[config.mk]
export PLATFORM = asap7
export DESIGN_NAME = riscv_multicycle_ctrl
export DESIGN_NICKNAME = d
export VERILOG_FILES = /design/src/rtl/riscv_multicycle_ctrl.sv
export SDC_FILE = /design/constraint.sdc
export NUM_CORES = 1
export LEC_CHECK = 0
export BUFFER_PORTS_ARGS = -buffer_cell BUFx2_ASAP7_75t_R
export CAP_MARGIN = 40
export CORE_MARGIN = 1
export CORE_UTILIZATION = 40
export CORNER = BC
export DETAILED_ROUTE_END_ITERATION = 10
export PLACE_DENSITY = 0.66
export SETUP_SLACK_MARGIN = 50.0
export SLEW_MARGIN = 20
export SYNTH_ARGS = -nofsm -noshare
export SYNTH_HDL_FRONTEND = slang
export SYNTH_SLANG_ARGS = --single-unit
[constraint.sdc]
# times in ps, capacitances in fF
create_clock -name clk -period 290 [get_ports clk]
set_clock_uncertainty 15 [all_clocks]
set_input_delay 0 -clock clk [delete_from_list [all_inputs] [get_ports clk]]
set_output_delay 0 -clock clk [all_outputs]
set_load 1 [all_outputs]
[src/rtl/riscv_multicycle_ctrl.sv]
// riscv_multicycle_ctrl: multi-cycle RV32I control FSM.
// Sequences fetch/decode/execute/mem/writeback, halts on illegal op or memory stall.
//
// Ports:
//   clk, rst_n            clock (rising), async active-low reset
//   instr[31:0]           instruction register contents
//   imem_ready            instruction memory data valid
//   dmem_ready            data memory access complete
//   alu_zero              ALU result == 0
//   imem_req, ir_we       fetch request, IR load strobe
//   pc_we, pc_src         PC write strobe, 0 = PC+4 / 1 = PC+imm
//   imm_typ[6:0]          opcode to the sign-extender, 0 in FETCH/HALT
//   alu_src_b, alu_op     ALU operand B select, ALU op select
//   dmem_req, dmem_we     data memory request / store
//   reg_we, wb_sel        register-file write, 0 = ALU / 1 = memory
//   state[2:0]            current state (debug)
//   illegal, timeout      sticky fault flags
//   instret[31:0]         retired-instruction count
module riscv_multicycle_ctrl #(
  parameter int MEM_TIMEOUT = 15
) (
  input  logic        clk,
  input  logic        rst_n,
  input  logic [31:0] instr,
  input  logic        imem_ready,
  input  logic        dmem_ready,
  input  logic        alu_zero,
  output logic        imem_req,
  output logic        ir_we,
  output logic        pc_we,
  output logic        pc_src,
  output logic [6:0]  imm_typ,
  output logic        alu_src_b,
  output logic [1:0]  alu_op,
  output logic        dmem_req,
  output logic        dmem_we,
  output logic        reg_we,
  output logic        wb_sel,
  output logic [2:0]  state,
  output logic        illegal,
  output logic        timeout,
  output logic [31:0] instret
);

  localparam logic [2:0] S_FETCH  = 3'd0;
  localparam logic [2:0] S_DECODE = 3'd1;
  localparam logic [2:0] S_EXEC   = 3'd2;
  localparam logic [2:0] S_MEM    = 3'd3;
  localparam logic [2:0] S_WB     = 3'd4;
  localparam logic [2:0] S_HALT   = 3'd5;

  localparam int CW =
    (MEM_TIMEOUT < 2) ? 1 : $clog2(MEM_TIMEOUT + 1);
  localparam logic [CW-1:0] TMO = CW'(MEM_TIMEOUT);

  logic [2:0]    r_state;
  logic [2:0]    w_next;
  logic [CW-1:0] r_wait;
  logic          r_illegal;
  logic          r_timeout;
  logic [31:0]   r_instret;

  logic [6:0] w_opc;
  logic       w_is_r;
  logic       w_is_i;
  logic       w_is_l;
  logic       w_is_s;
  logic       w_is_b;
  logic       w_is_lui;
  logic       w_legal;
  logic       w_src_b;
  logic [1:0] w_op;
  logic       w_wait_inc;
  logic       w_tmo_hit;
  logic       w_tmo_evt;
  logic       w_unused;

  assign w_opc    = instr[6:0];
  assign w_is_r   = (w_opc == 7'b0110011);
  assign w_is_i   = (w_opc == 7'b0010011);
  assign w_is_l   = (w_opc == 7'b0000011);
  assign w_is_s   = (w_opc == 7'b0100011);
  assign w_is_b   = (w_opc == 7'b1100011);
  assign w_is_lui = (w_opc == 7'b0110111);
  // Only beq/bne are supported: funct3[2:1] must be 00.
  assign w_legal  = w_is_r | w_is_i | w_is_l | w_is_s | w_is_lui
                  | (w_is_b & (instr[14:13] == 2'b00));
  assign w_unused = ^{instr[31:15], instr[11:7]};

  always_comb begin
    w_src_b = 1'b0;
    w_op    = 2'b00;
    unique case (1'b1)
      w_is_r:         w_op = 2'b10;
      w_is_i: begin
        w_src_b = 1'b1;
        w_op    = 2'b10;
      end
      w_is_l, w_is_s: w_src_b = 1'b1;
      w_is_lui: begin
        w_src_b = 1'b1;
        w_op    = 2'b11;
      end
      w_is_b:         w_op = 2'b01;
      default: ;
    endcase
  end

  // Stall cycles: a request is outstanding and memory is not ready.
  assign w_wait_inc =
      ((r_state == S_FETCH) && !imem_ready)
    | ((r_state == S_MEM) && !dmem_ready);
  assign w_tmo_hit = (MEM_TIMEOUT != 0) && (r_wait == TMO);
  assign w_tmo_evt = w_tmo_hit && w_wait_inc;

  always_ff @(posedge clk or negedge rst_n) begin
    if (!rst_n) r_state <= S_FETCH;
    else        r_state <= w_next;
  end

  always_comb begin
    w_next = r_state;
    unique case (r_state)
      S_FETCH: begin
        if (imem_ready)     w_next = S_DECODE;
        else if (w_tmo_hit) w_next = S_HALT;
      end
      S_DECODE: w_next = w_legal ? S_EXEC : S_HALT;
      S_EXEC: begin
        if (w_is_l || w_is_s) w_next = S_MEM;
        else if (w_is_b)      w_next = S_FETCH;
        else                  w_next = S_WB;
      end
      S_MEM: begin
        if (dmem_ready)     w_next = w_is_l ? S_WB : S_FETCH;
        else if (w_tmo_hit) w_next = S_HALT;
      end
      S_WB:   w_next = S_FETCH;
      S_HALT: w_next = S_HALT;
      default: w_next = S_HALT;
    endcase
  end

  // Strobes are forced low for as long as reset is held.
  always_comb begin
    imem_req  = 1'b0;
    ir_we     = 1'b0;
    pc_we     = 1'b0;
    pc_src    = 1'b0;
    imm_typ   = 7'd0;
    alu_src_b = 1'b0;
    alu_op    = 2'b00;
    dmem_req  = 1'b0;
    dmem_we   = 1'b0;
    reg_we    = 1'b0;
    wb_sel    = 1'b0;
    if (rst_n) begin
      unique case (r_state)
        S_FETCH: begin
          imem_req = 1'b1;
          ir_we    = imem_ready;
        end
        S_DECODE: imm_typ = w_opc;
        S_EXEC: begin
          imm_typ   = w_opc;
          alu_src_b = w_src_b;
          alu_op    = w_op;
          if (w_is_b) begin
            pc_we  = 1'b1;
            pc_src = alu_zero ^ instr[12];
          end
        end
        S_MEM: begin
          imm_typ   = w_opc;
          alu_src_b = w_src_b;
          alu_op    = w_op;
          dmem_req  = 1'b1;
          dmem_we   = w_is_s;
          pc_we     = w_is_s & dmem_ready;
        end
        S_WB: begin
          imm_typ = w_opc;
          reg_we  = 1'b1;
          wb_sel  = w_is_l;
          pc_we   = 1'b1;
        end
        default: ;
      endcase
    end
  end

  always_ff @(posedge clk or negedge rst_n) begin
    if (!rst_n)                 r_wait <= '0;
    else if (w_next != r_state) r_wait <= '0;
    else if (w_wait_inc)        r_wait <= r_wait + 1'b1;
  end

  // Every retirement writes the PC, so pc_we doubles as the retire strobe.
  always_ff @(posedge clk or negedge rst_n) begin
    if (!rst_n) begin
      r_illegal <= 1'b0;
      r_timeout <= 1'b0;
      r_instret <= 32'd0;
    end else begin
      if (r_state == S_DECODE && !w_legal) r_illegal <= 1'b1;
      if (w_tmo_evt)                       r_timeout <= 1'b1;
      if (pc_we)                           r_instret <= r_instret + 32'd1;
    end
  end

  assign state   = r_state;
  assign illegal = r_illegal;
  assign timeout = r_timeout;
  assign instret = r_instret;

endmodule
======== After elaboration in Yosys (flattened, before gate mapping) ========
Index checks and enable logic that the tools add are counted.
Widths: inputs -> output; s select.
word-level totals
  bits in read-only memories .............. 0
  input bits .............................. 37
  latch bits .............................. 0
  word-level logic and storage cells ...... 79
  memories ................................ 0
  memory bits (writable) .................. 0
  flip-flop bits (word level) ............. 41
  output and inout port bits .............. 55
cells by class
  div/mod/pow operators ................... 0
  reduce and logical (&&, ||, !) cells .... 15
  order comparisons ....................... 0
  multiply operators ...................... 0
  $add $sub $neg .......................... 2
  bitwise logic cells ..................... 9
  equal/unequal tests ..................... 12
  muxes and demuxes ....................... 36
  shifts and indexed selects .............. 0
operators with widths
  kind                   count
  $add 32x1->32 const B  1
  $eq 7x6->1 const B     3
  $mux 3                 7
  $mux 1                 20
  $pmux 3 s5             1
  $mux 7                 2
  $mux 4                 2
  $reduce_or 4->1        2
  $eq 7x2->1 const B     1
  $eq 7x5->1 const B     1
  $eq 7x7->1 const B     1
  $eq 3x2->1 const B     2
  $or 1x1->1             6
  $pmux 2 s3             1
  $add 4x1->4 const B    1
  $eq 4x4->1 const B     1
  $logic_and 1x1->1      4
  $mux 2                 2
  $reduce_or 2->1        2
  $eq 3x1->1 const B     1
  $eq 3x3->1 const B     1
  $logic_not 1->1        3
  $logic_not 3->1        1
  $ne 3x3->1             1
  other kinds (6)        7

======== Depth between registers and ports, before layout ========
Gate-level depths: netlist of run 1.
  depth after elaboration ................. 10
  gate-level depth with buffers ........... 10
  depth with buffers taken out ............ 6

======== Worst setup path after synthesis of run 1 ========
No wires, ideal clock.
  path type ............................... reg2reg
  from .................................... reg r_state[2], in the netlist state[2]
  to ...................................... reg r_instret[26], in the netlist instret[26]
  data arrival time ....................... 223.6 ps
  buffers on the path ..................... 2
  setup slack ............................. 36.7 ps
  setup time .............................. 14.7 ps
  cell stages (with the launch flop) ...... 9
  path through ............................ DFFASRHQNx1 BUFx12f INVx11 OR4x1 OR4x1 AO21x1 BUFx6f OR5x1 XNOR2x2
between the ends
  cells in the longest elaborated chain, start to end .. 3
ends and longest elaborated chain
  item                                      line  text
  from (decl)                               56    logic [2:0] r_state;
  from (signal assigned)                    118   else r_state <= w_next;
  $eq 3x3->1 or $eq 3x2->1 (tied branches)  158   unique case (r_state)
  $pmux 1 s3 *                              158
  $mux 1 *                                  157   if (rst_n) begin
  to (signal assigned)                      207   if (pc_we) r_instret <= r_instret + 32'd1;
  to (decl)                                 61    logic [31:0] r_instret;
Every way passes the cells marked *; elsewhere a longest branch is shown, timed or not.
A chain may end at the register's enable or synchronous reset.

======== Worst setup path after layout of run 1 ========
Same ends and word-level chain as after synthesis.

==> results of run 1 <==
[cells in the mapped netlist]
master / n
AO221x1: 1
TIEHIx1: 1
XNOR2x1: 5
BUFx12f: 2
XNOR2x2: 25
OR2x2: 5
INVx11: 1
BUFx2: 4
INVx1: 42
OR4x1: 15
AOI21x1: 1
OR5x1: 11
OR3x1: 13
AND5x1: 4
AND4x1: 6
AO211x2: 1
OA211x2: 2
DFFASRHQNx1: 41
BUFx6f: 1
NAND2x1: 8
AO32x1: 1
XOR2x2: 2
NAND3x1: 2
AND2x2: 9
OR3x4: 1
NOR2x1: 6
OAI21x1: 6
AND3x1: 17
BUFx3: 2
AO21x1: 9
OA21x2: 5
[path summary, 6_finish.rpt]
| kind | from | to | slack [ps] | depth (start not counted) |
|---|---|---|---|---|
| hold / removal | rst_n | instret[11]$_DFFE_PN0P_ | 0.2 | 5 |
| setup / recovery | state[2]$_DFF_PN0_ | instret[26]$_DFFE_PN0P_ | 35 | 8 |
| hold reg to reg | timeout$_DFFE_PN0P_ | timeout$_DFFE_PN0P_ | 23 | 1 |
| min in group clk | dmem_ready | state[0]$_DFF_PN0_ | 3 | 6 |
| max in group asynchronous | rst_n | state[1]$_DFF_PN0_ | 229 | 5 |
| setup reg to reg | state[2]$_DFF_PN0_ | instret[26]$_DFFE_PN0P_ | 35 | 8 |
[power by group]
part	internal (mW)	switching, mW
Clock	0.0344	0.0703
Sequential	0.176	0.0252
Combinational	0.130	0.126
[routing by layer]
| metal | global-route usage | vias up |
|---|---|---|
| M4 | 0.0224 | 56 |
| M5 | 0.0235 | 0 |
| M6 | 0 | 0 |
| M2 | 0.147 | 1540 |
| M7 | 0 | - |
| M1 | - | 1090 |
| M3 | 0.146 | 144 |
[final cells by class]
cell class	instances	area (sq um)	area share
tie cells	41	1.79	0.0372
repair buffers	109	8.66	0.180
clock inverters	1	0.0875	0.00181
clock buffers	7	0.510	0.0106
inverters	43	2.03	0.0420
multi-input cells	155	17.6	0.365
flip-flops and latches	41	15.5	0.322
well taps	68	1.98	0.0411
[worst register-to-register path, delay by kind of cell, from the launching register on]
| kind | cells | stage delay, ps |
|---|---|---|
| compound gates | 1 | 22 |
| xor+xnor | 1 | 23 |
| buf+inv | 3 | 39 |
| flops | 1 | 49 |
| simple gates | 3 | 97 |
[sequential cells by signal (all words and copies together) (netlist names)]
name / flops
instret: 32
r_wait: 4
state: 3
illegal: 1
timeout: 1
[metrics by stage]
stage               utilization  total power, mW  std cells
CTS                       0.548            0.556        459
finish                    0.556            0.562        465
detailed placement        0.512            0.430        422
global route              0.556            0.579        465
floorplan                     -            0.378        289
global placement          0.512            0.429        422
[timing repair]
item | 4_1_cts | 5_1_grt
setup buffers | 13 | 6
setup endpoints to repair | 25 | 32
pin swaps | 10 | 16
endpoints found under the hold margin | 48 | 0
cloned | 1 | 0
gates resized for setup | 4 | 3
hold buffers | 15 | 0
[kinds of logic after synthesis]
logic type             count (synthesis)  synth area share
AND/OR/NAND/NOR                       97             0.260
buffers and inverters                 52            0.0874
flip-flops                            41             0.429
XOR/XNOR                              32             0.144
AO/OA/AOI/OAI                         26            0.0785
other                                  1           0.00121
[cells in the final DEF, fill, tap and decap left out, drive strengths merged]
master	netlist	layout
OR5	11	11
NAND3	2	2
OAI21	6	6
DFFASRHQN	41	41
OA211	2	2
BUF	9	116
AND2	9	9
OA21	5	5
XNOR2	30	30
AND5	4	4
OR3	14	14
NOR2	6	6
OR4	15	15
INV	43	44
AND3	17	17
AND4	6	6
AO21	9	9
AO32	1	1
AO221	1	1
OR2	5	5
XOR2	2	2
AO211	1	1
NAND2	8	8
AOI21	1	1
TIEHI	1	41
==> results.toml, run 1 <==
[synth]
yosys_warnings = 1
synth.avg_cell_area_sq_um = 0.145
seq_area_frac_synth = 0.429
syn-instance-count = 249
yosysTopAreaCell = "DFFASRHQNx1"
ys_top_cells_by_area = "DFFASRHQNx1 (43%), XNOR2x2 (11%), INVx1 (5.1%)"
synth_top_area_frac = 0.429
syn_area_sq_um = 36.2
ys_types = 31
ys_seq_elements = 41

[detailed_routing]
routedLengthm2_um = 282
postRouteWirelength_um = 762
postRouteAntennaNets = 0
first_iter_violations = 57
wire_per_inst_um = 1.64
firstDrtPassIters = 3
vias_per_cell = 6.09
m3WireLength_um = 389
maxUsedRoutingLayer = "M5"
drcViolationCount = 0
wl_m4_um = 53
vias = 2830

[final_layout]
area_growth_pct = 33.2
num_antenna_cells = 0
layout-drive-gt1-share = 0.436
fin_nets = 433
final_area_sq_um = 48.2
fill_cells = 474

[die]
io_pins = 92
row_count = 34
die_w_um = 11.5
fp.dieH_um = 11.5
core_area_sq_um = 86.8
start_util = 0.417
dieArea_sq_um = 133

[setup_path]
cpPeakStageDelay_ps = 49
crit_fanout = 8
slowest_stage = "DFFASRHQNx1"
path_delay_family = "simple AND/OR/NAND/NOR gates"
setup.worst_path.start_class = "register"
path_class = "register to register"
cp-end-kind = "register"
critPathArrivalTime_ps = 269
cp.buffers_inverters = 3
cp_data_required_time_ps = 304
cp_cell_sequence = "BUFx6f > INVx11 > OR4x1 > OR4x1 > AO21x2 > BUFx6f > OR5x1 > XNOR2x2"

[place]
placed_area_sq_um = 44.5
dpl.hpwl_um = 555
gp_congestion = 0.541
port_buffers = 69
place_ws_ps = 23.8

[sta]
slew_headroom = 0.724
finalCritPeriodShare = 0.881
worstMarginPinSlew_ps = 88.2
max_freq_ghz = 3.92
fin_crit_ps = 255
whs_ps = 0.169
rsz0062_at_grt = "yes"
fin_ws_ps = 34.7
hold_viol = 0
tns_ps = 0
setup_violations = 0
drv_slew = 0

[cts]
cts.path.max_buffers = 2
clk_pin_slew_worst_paths_ps = 27
clock-root-buffer = "BUFx2"
cts_made_buffers = 5
htree_levels = 2
cts_tree = "done"
cts.sinks = 41
clkLatencyLatePin_ps = 41

[power]
cellPowerDensity_mw_per_mm2 = 11700
irDropWorstVdd_mv = 3.29
p_leak_nw = 28.7

[grt]
grt_pass1_wl_um = 1220
grt_overflow = 0
track_usage = 0.0694
grt_max_degree = 41
first_global_vias = 2733

[hold_path]
hold_class = "input pin to asynchronous set/reset pin"

[flow_run]
drv_cap = 0

[run_status]
outcome = "finished, final reports clean"
(Power assumes the default switching activity.)
==> inputs of run 2 (changes only) <==
Settings changed: CELL_PAD_IN_SITES_DETAIL_PLACEMENT set to 1, CELL_PAD_IN_SITES_GLOBAL_PLACEMENT set to 2, CORE_UTILIZATION 40 to 33, CTS_CLUSTER_SIZE set to 20, PLACE_DENSITY 0.66 to not set, PLACE_DENSITY_LB_ADDON set to 0.1.
==> results.toml, run 2 (synthesized netlist as in run 1, its figures left out) <==
[detailed_routing]
drcViolationCount = 0
postRouteWirelength_um = 834
postRouteAntennaNets = 0
vias_per_cell = 5.99
wire_per_inst_um = 1.76
vias = 2845
firstDrtPassIters = 4
first_iter_violations = 46

[cts]
cts.sinks = 41
clk_pin_slew_worst_paths_ps = 31
clock-root-buffer = "BUFx2"
cts_made_buffers = 5
clkLatencyLatePin_ps = 41
cts_tree = "done"
htree_levels = 2
cts.path.max_buffers = 2

[final_layout]
regArea_sq_um = 15.5
stdcell_count = 475
layout_commonest_cell = "BUFx2"
fin_nets = 435
multiInputGateArea_sq_um = 17.8
fill_cells = 738
mostFrequentLayoutCells = "BUFx2 (89), DFFASRHQNx1 (41), TIEHIx1 (41), INVx1 (40), XNOR2x2 (25)"
area_growth_pct = 35.2
final_area_sq_um = 49.0
layout-drive-gt1-share = 0.449
num_antenna_cells = 0
largest_register_ffs = 32

[sta]
worstMarginPinSlew_ps = 83.9
max_freq_ghz = 3.95
finalCritPeriodShare = 0.872
rsz0062_at_grt = "yes"
whs_ps = 1.02
hold_viol = 0
setup_violations = 0
tns_ps = 0
slew_headroom = 0.738
fin_crit_ps = 253
drv_slew = 0

[grt]
grt_overflow = 0
first_global_vias = 2923
grt_pass1_wl_um = 1360
grt_max_degree = 39
track_usage = 0.0682

[power]
irDropWorstVdd_mv = 4.29
cellPowerDensity_mw_per_mm2 = 12400
p_leak_nw = 29.1
total_power_mw = 0.608

[setup_path]
cp_cell_sequence = "OR4x1 > OR3x1 > OR4x1 > AO21x2 > OR5x1 > XNOR2x2"
path_class = "register to register"
cp_data_required_time_ps = 304
rrSetupSlack_ps = 37
setup.worst_path.start_class = "register"
critPathArrivalTime_ps = 267
crit_fanout = 6
r2r_end = "instret[26]$_DFFE_PN0P_"
cp_common_cell = "OR4x1"
r2r_start = "instret[9]$_DFFE_PN0P_"
cp-end-kind = "register"
slowest_stage = "DFFASRHQNx1"
reg2regPathDepth = 6
cpPeakStageDelay_ps = 47

[place]
port_buffers = 69
gp_congestion = 0.510
dpl.hpwl_um = 618
placed_area_sq_um = 45.0
place_inst = 434

[run_status]
outcome = "finished, final reports clean"

[flow_run]
drv_cap = 0

[die]
die_w_um = 12.5
dieArea_sq_um = 156
io_pins = 92
start_util = 0.339
fp.dieH_um = 12.5
row_count = 38
core_area_sq_um = 107

[hold_path]
hold_class = "input pin to asynchronous set/reset pin"
## run 2: cell types whose count changed in the layout (fill, tap and decap cells not counted)
cell | before | now
BUFx3 | 19 | 22
BUFx12 | 0 | 2
BUFx2 | 91 | 89
BUFx6f | 6 | 4
INVx1 | 42 | 40
INVx2 | 0 | 2
AO21x2 | 2 | 3
NAND2x1 | 8 | 7
NAND2x2 | 0 | 1
OR4x1 | 15 | 14
OR4x2 | 0 | 1
## run 2: report_power, final
part	switching [mW]	leakage [nW]	internal, mW	total, mW
Combinational	0.132	23.9	0.132	0.264
Clock	0.0742	0.739	0.0725	0.147
Sequential	0.0215	4.45	0.176	0.198
Total	0.227	29.1	0.381	0.608
## run 2: worst max path at each step
stage | start | endpoint | slack (ps) | depth (start not counted)
3_3_place_gp | state[2]$_DFF_PN0_ | instret[26]$_DFFE_PN0P_ | 14 | 6
4_1_cts | instret[9]$_DFFE_PN0P_ | instret[26]$_DFFE_PN0P_ | 37 | 6
2_1_floorplan | instret[7]$_DFFE_PN0P_ | instret[26]$_DFFE_PN0P_ | 38 | 7
5_1_grt | instret[9]$_DFFE_PN0P_ | instret[26]$_DFFE_PN0P_ | 30 | 6
3_5_place_dp | state[2]$_DFF_PN0_ | instret[26]$_DFFE_PN0P_ | 14 | 6
6_report | instret[9]$_DFFE_PN0P_ | instret[26]$_DFFE_PN0P_ | 37 | 6
## run 2: repair_timing
action / 4_1_cts / 5_1_grt
pin swaps: 13 / 8
hold buffers: 15 / 0
endpoints found under the setup margin: 26 / 29
endpoints found under the hold margin: 48 / 0
setup buffers: 12 / 5
resized for setup: 5 / 4
gates cloned: 1 / 0
## run 2: metrics by stage
step / setup WS, ps / util
2_1_floorplan: 38.1 / -
3_3_place_gp: 13.8 / 0.421
3_5_place_dp: 14.4 / 0.421
4_1_cts: 36.9 / 0.453
5_1_grt: 29.7 / 0.458
6_report: 37.0 / 0.458
## run 2: area by class of cell
class | count | share of cell area
tie | 41 | 0.0366
clock inverter | 1 | 0.00179
inverter | 43 | 0.0420
multi-input combinational | 156 | 0.364
timing repair buffer | 110 | 0.176
tap | 76 | 0.0453
sequential | 41 | 0.317
clock buffer | 7 | 0.0170
## run 2: worst max-delay path: cells and delay by family, from the launching register on
family           cells  cell delay [ps]
AND/OR/NAND/NOR      4              126
AO/OA/AOI/OAI        1               28
flip-flops           1               47
XOR/XNOR             1               22
## run 2: routing by layer
metal / GRT usage / wire [um] / vias up
M1: - / - / 1098
M2: 0.151 / 332 / 1560
M4: 0.0225 / 56 / 57
M5: 0.0249 / 46 / 0
M3: 0.136 / 398 / 130
M6: 0 / 0 / 0
M7: 0 / 0 / -
==> inputs of run 3 (changes only) <==
Settings changed: PLACE_DENSITY set to 0.79, PLACE_DENSITY_LB_ADDON 0.1 to not set.
==> results.toml, run 3 (synthesized netlist as in run 1, its figures left out) <==
[setup_path]
critPathArrivalTime_ps = 263
crit_fanout = 7
cp-end-kind = "register"
cp_data_required_time_ps = 302
r2r_end = "instret[26]$_DFFE_PN0P_"
reg2regPathDepth = 8
setup.worst_path.start_class = "register"
rrSetupSlack_ps = 39
r2r_start = "state[2]$_DFF_PN0_"
path_class = "register to register"

[detailed_routing]
wire_per_inst_um = 1.69
firstDrtPassIters = 3
vias = 2860
postRouteAntennaNets = 0
wl_m4_um = 55
vias_per_cell = 6.06
first_iter_violations = 51
postRouteWirelength_um = 798
drcViolationCount = 0
m3WireLength_um = 396
routedLengthm2_um = 307

[cts]
cts_tree = "done"
cts.path.max_buffers = 2
clock-root-buffer = "BUFx2"
clkLatencyLatePin_ps = 39
htree_levels = 2
cts.sinks = 41
clk_pin_slew_worst_paths_ps = 26
cts_made_buffers = 5

[sta]
worstMarginPinSlew_ps = 91.0
finalCritPeriodShare = 0.866
drv_slew = 0
max_freq_ghz = 3.98
setup_violations = 0
fin_crit_ps = 251
hold_viol = 0
slew_headroom = 0.716
tns_ps = 0
rsz0062_at_grt = "yes"
whs_ps = 0.993

[grt]
grt_overflow = 0
first_global_vias = 2852
grt_max_degree = 42
track_usage = 0.0648
grt_pass1_wl_um = 1320

[die]
start_util = 0.339
io_pins = 92
die_w_um = 12.5
fp.dieH_um = 12.5
core_area_sq_um = 107
dieArea_sq_um = 156
row_count = 38

[hold_path]
hold_class = "input pin to asynchronous set/reset pin"

[place]
dpl.hpwl_um = 602
placed_area_sq_um = 44.8
port_buffers = 69
gp_congestion = 0.514

[flow_run]
drv_cap = 0

[final_layout]
area_growth_pct = 33.7
largest_register_ffs = 32
layout-drive-gt1-share = 0.434
post-route-util = 0.453
num_antenna_cells = 0
mostFrequentLayoutCells = "BUFx2 (87), INVx1 (41), DFFASRHQNx1 (41), TIEHIx1 (41), XNOR2x2 (25)"
final_area_sq_um = 48.4
fin_nets = 433
fill_cells = 741
layout_commonest_cell = "BUFx2"

[power]
p_leak_nw = 28.6
irDropWorstVdd_mv = 2.68
cellPowerDensity_mw_per_mm2 = 11700

[run_status]
outcome = "finished, final reports clean"
==> run 3: metrics by stage <==
step	power, mW	instances	worst slack (ps)
2_1_floorplan	0.378	289	38.1
3_3_place_gp	0.433	431	23.7
3_5_place_dp	0.435	431	22.6
4_1_cts	0.563	466	37.6
5_1_grt	0.589	472	32.9
6_report	0.567	472	38.8
==> run 3: how the worst max path moves through the flow <==
stage / startpoint / end / slack, ps / cells after the start
4_1_cts: state[2]$_DFF_PN0_ / instret[26]$_DFFE_PN0P_ / 38 / 8
3_5_place_dp: state[2]$_DFF_PN0_ / instret[26]$_DFFE_PN0P_ / 23 / 7
3_3_place_gp: state[2]$_DFF_PN0_ / instret[26]$_DFFE_PN0P_ / 24 / 7
6_report: state[2]$_DFF_PN0_ / instret[26]$_DFFE_PN0P_ / 39 / 8
5_1_grt: instret[10]$_DFFE_PN0P_ / instret[26]$_DFFE_PN0P_ / 33 / 7
2_1_floorplan: instret[7]$_DFFE_PN0P_ / instret[26]$_DFFE_PN0P_ / 38 / 7
==> run 3: area by class of cell <==
type	count	area, sq um	share of cell area
Tie cell	41	1.79	0.0370
Inverter	43	2.04	0.0422
Multi-Input combinational cell	155	17.6	0.364
Sequential cell	41	15.5	0.321
Clock buffer	7	0.612	0.0127
Timing Repair Buffer	109	8.59	0.177
Tap cell	76	2.22	0.0458
==> run 3: critical path: stages, from the launching register on <==
cell and delay, ps:
DFFASRHQNx1 45, BUFx6f 17, INVx11 5, OR4x1 27, OR4x1 30, AO21x2 24, BUFx6f 15, OR5x1 35
XNOR2x2 22
==> run 3: what timing repair did <==
item,4_1_cts,5_1_grt
setup buffers,16,6
cloned,1,0
gates resized for setup,5,2
hold buffers,11,0
endpoints found under the setup margin,25,31
endpoints found under the hold margin,47,0
pin swaps,14,10
==> run 3: power by group <==
part / total, mW / switching, mW / internal (mW)
clock: 0.109 / 0.0654 / 0.0433
combinational: 0.258 / 0.126 / 0.132
sequential: 0.200 / 0.0243 / 0.176
total: 0.567 / 0.216 / 0.351
==> run 3: per-layer routing <==
metal | track usage | share of wire | vias up
M7 | 0 | 0 | -
M6 | 0 | 0 | 0
M5 | 0.0214 | 0.049 | 0
M4 | 0.0215 | 0.069 | 47
M3 | 0.133 | 0.50 | 123
M2 | 0.141 | 0.38 | 1600
M1 | - | - | 1090
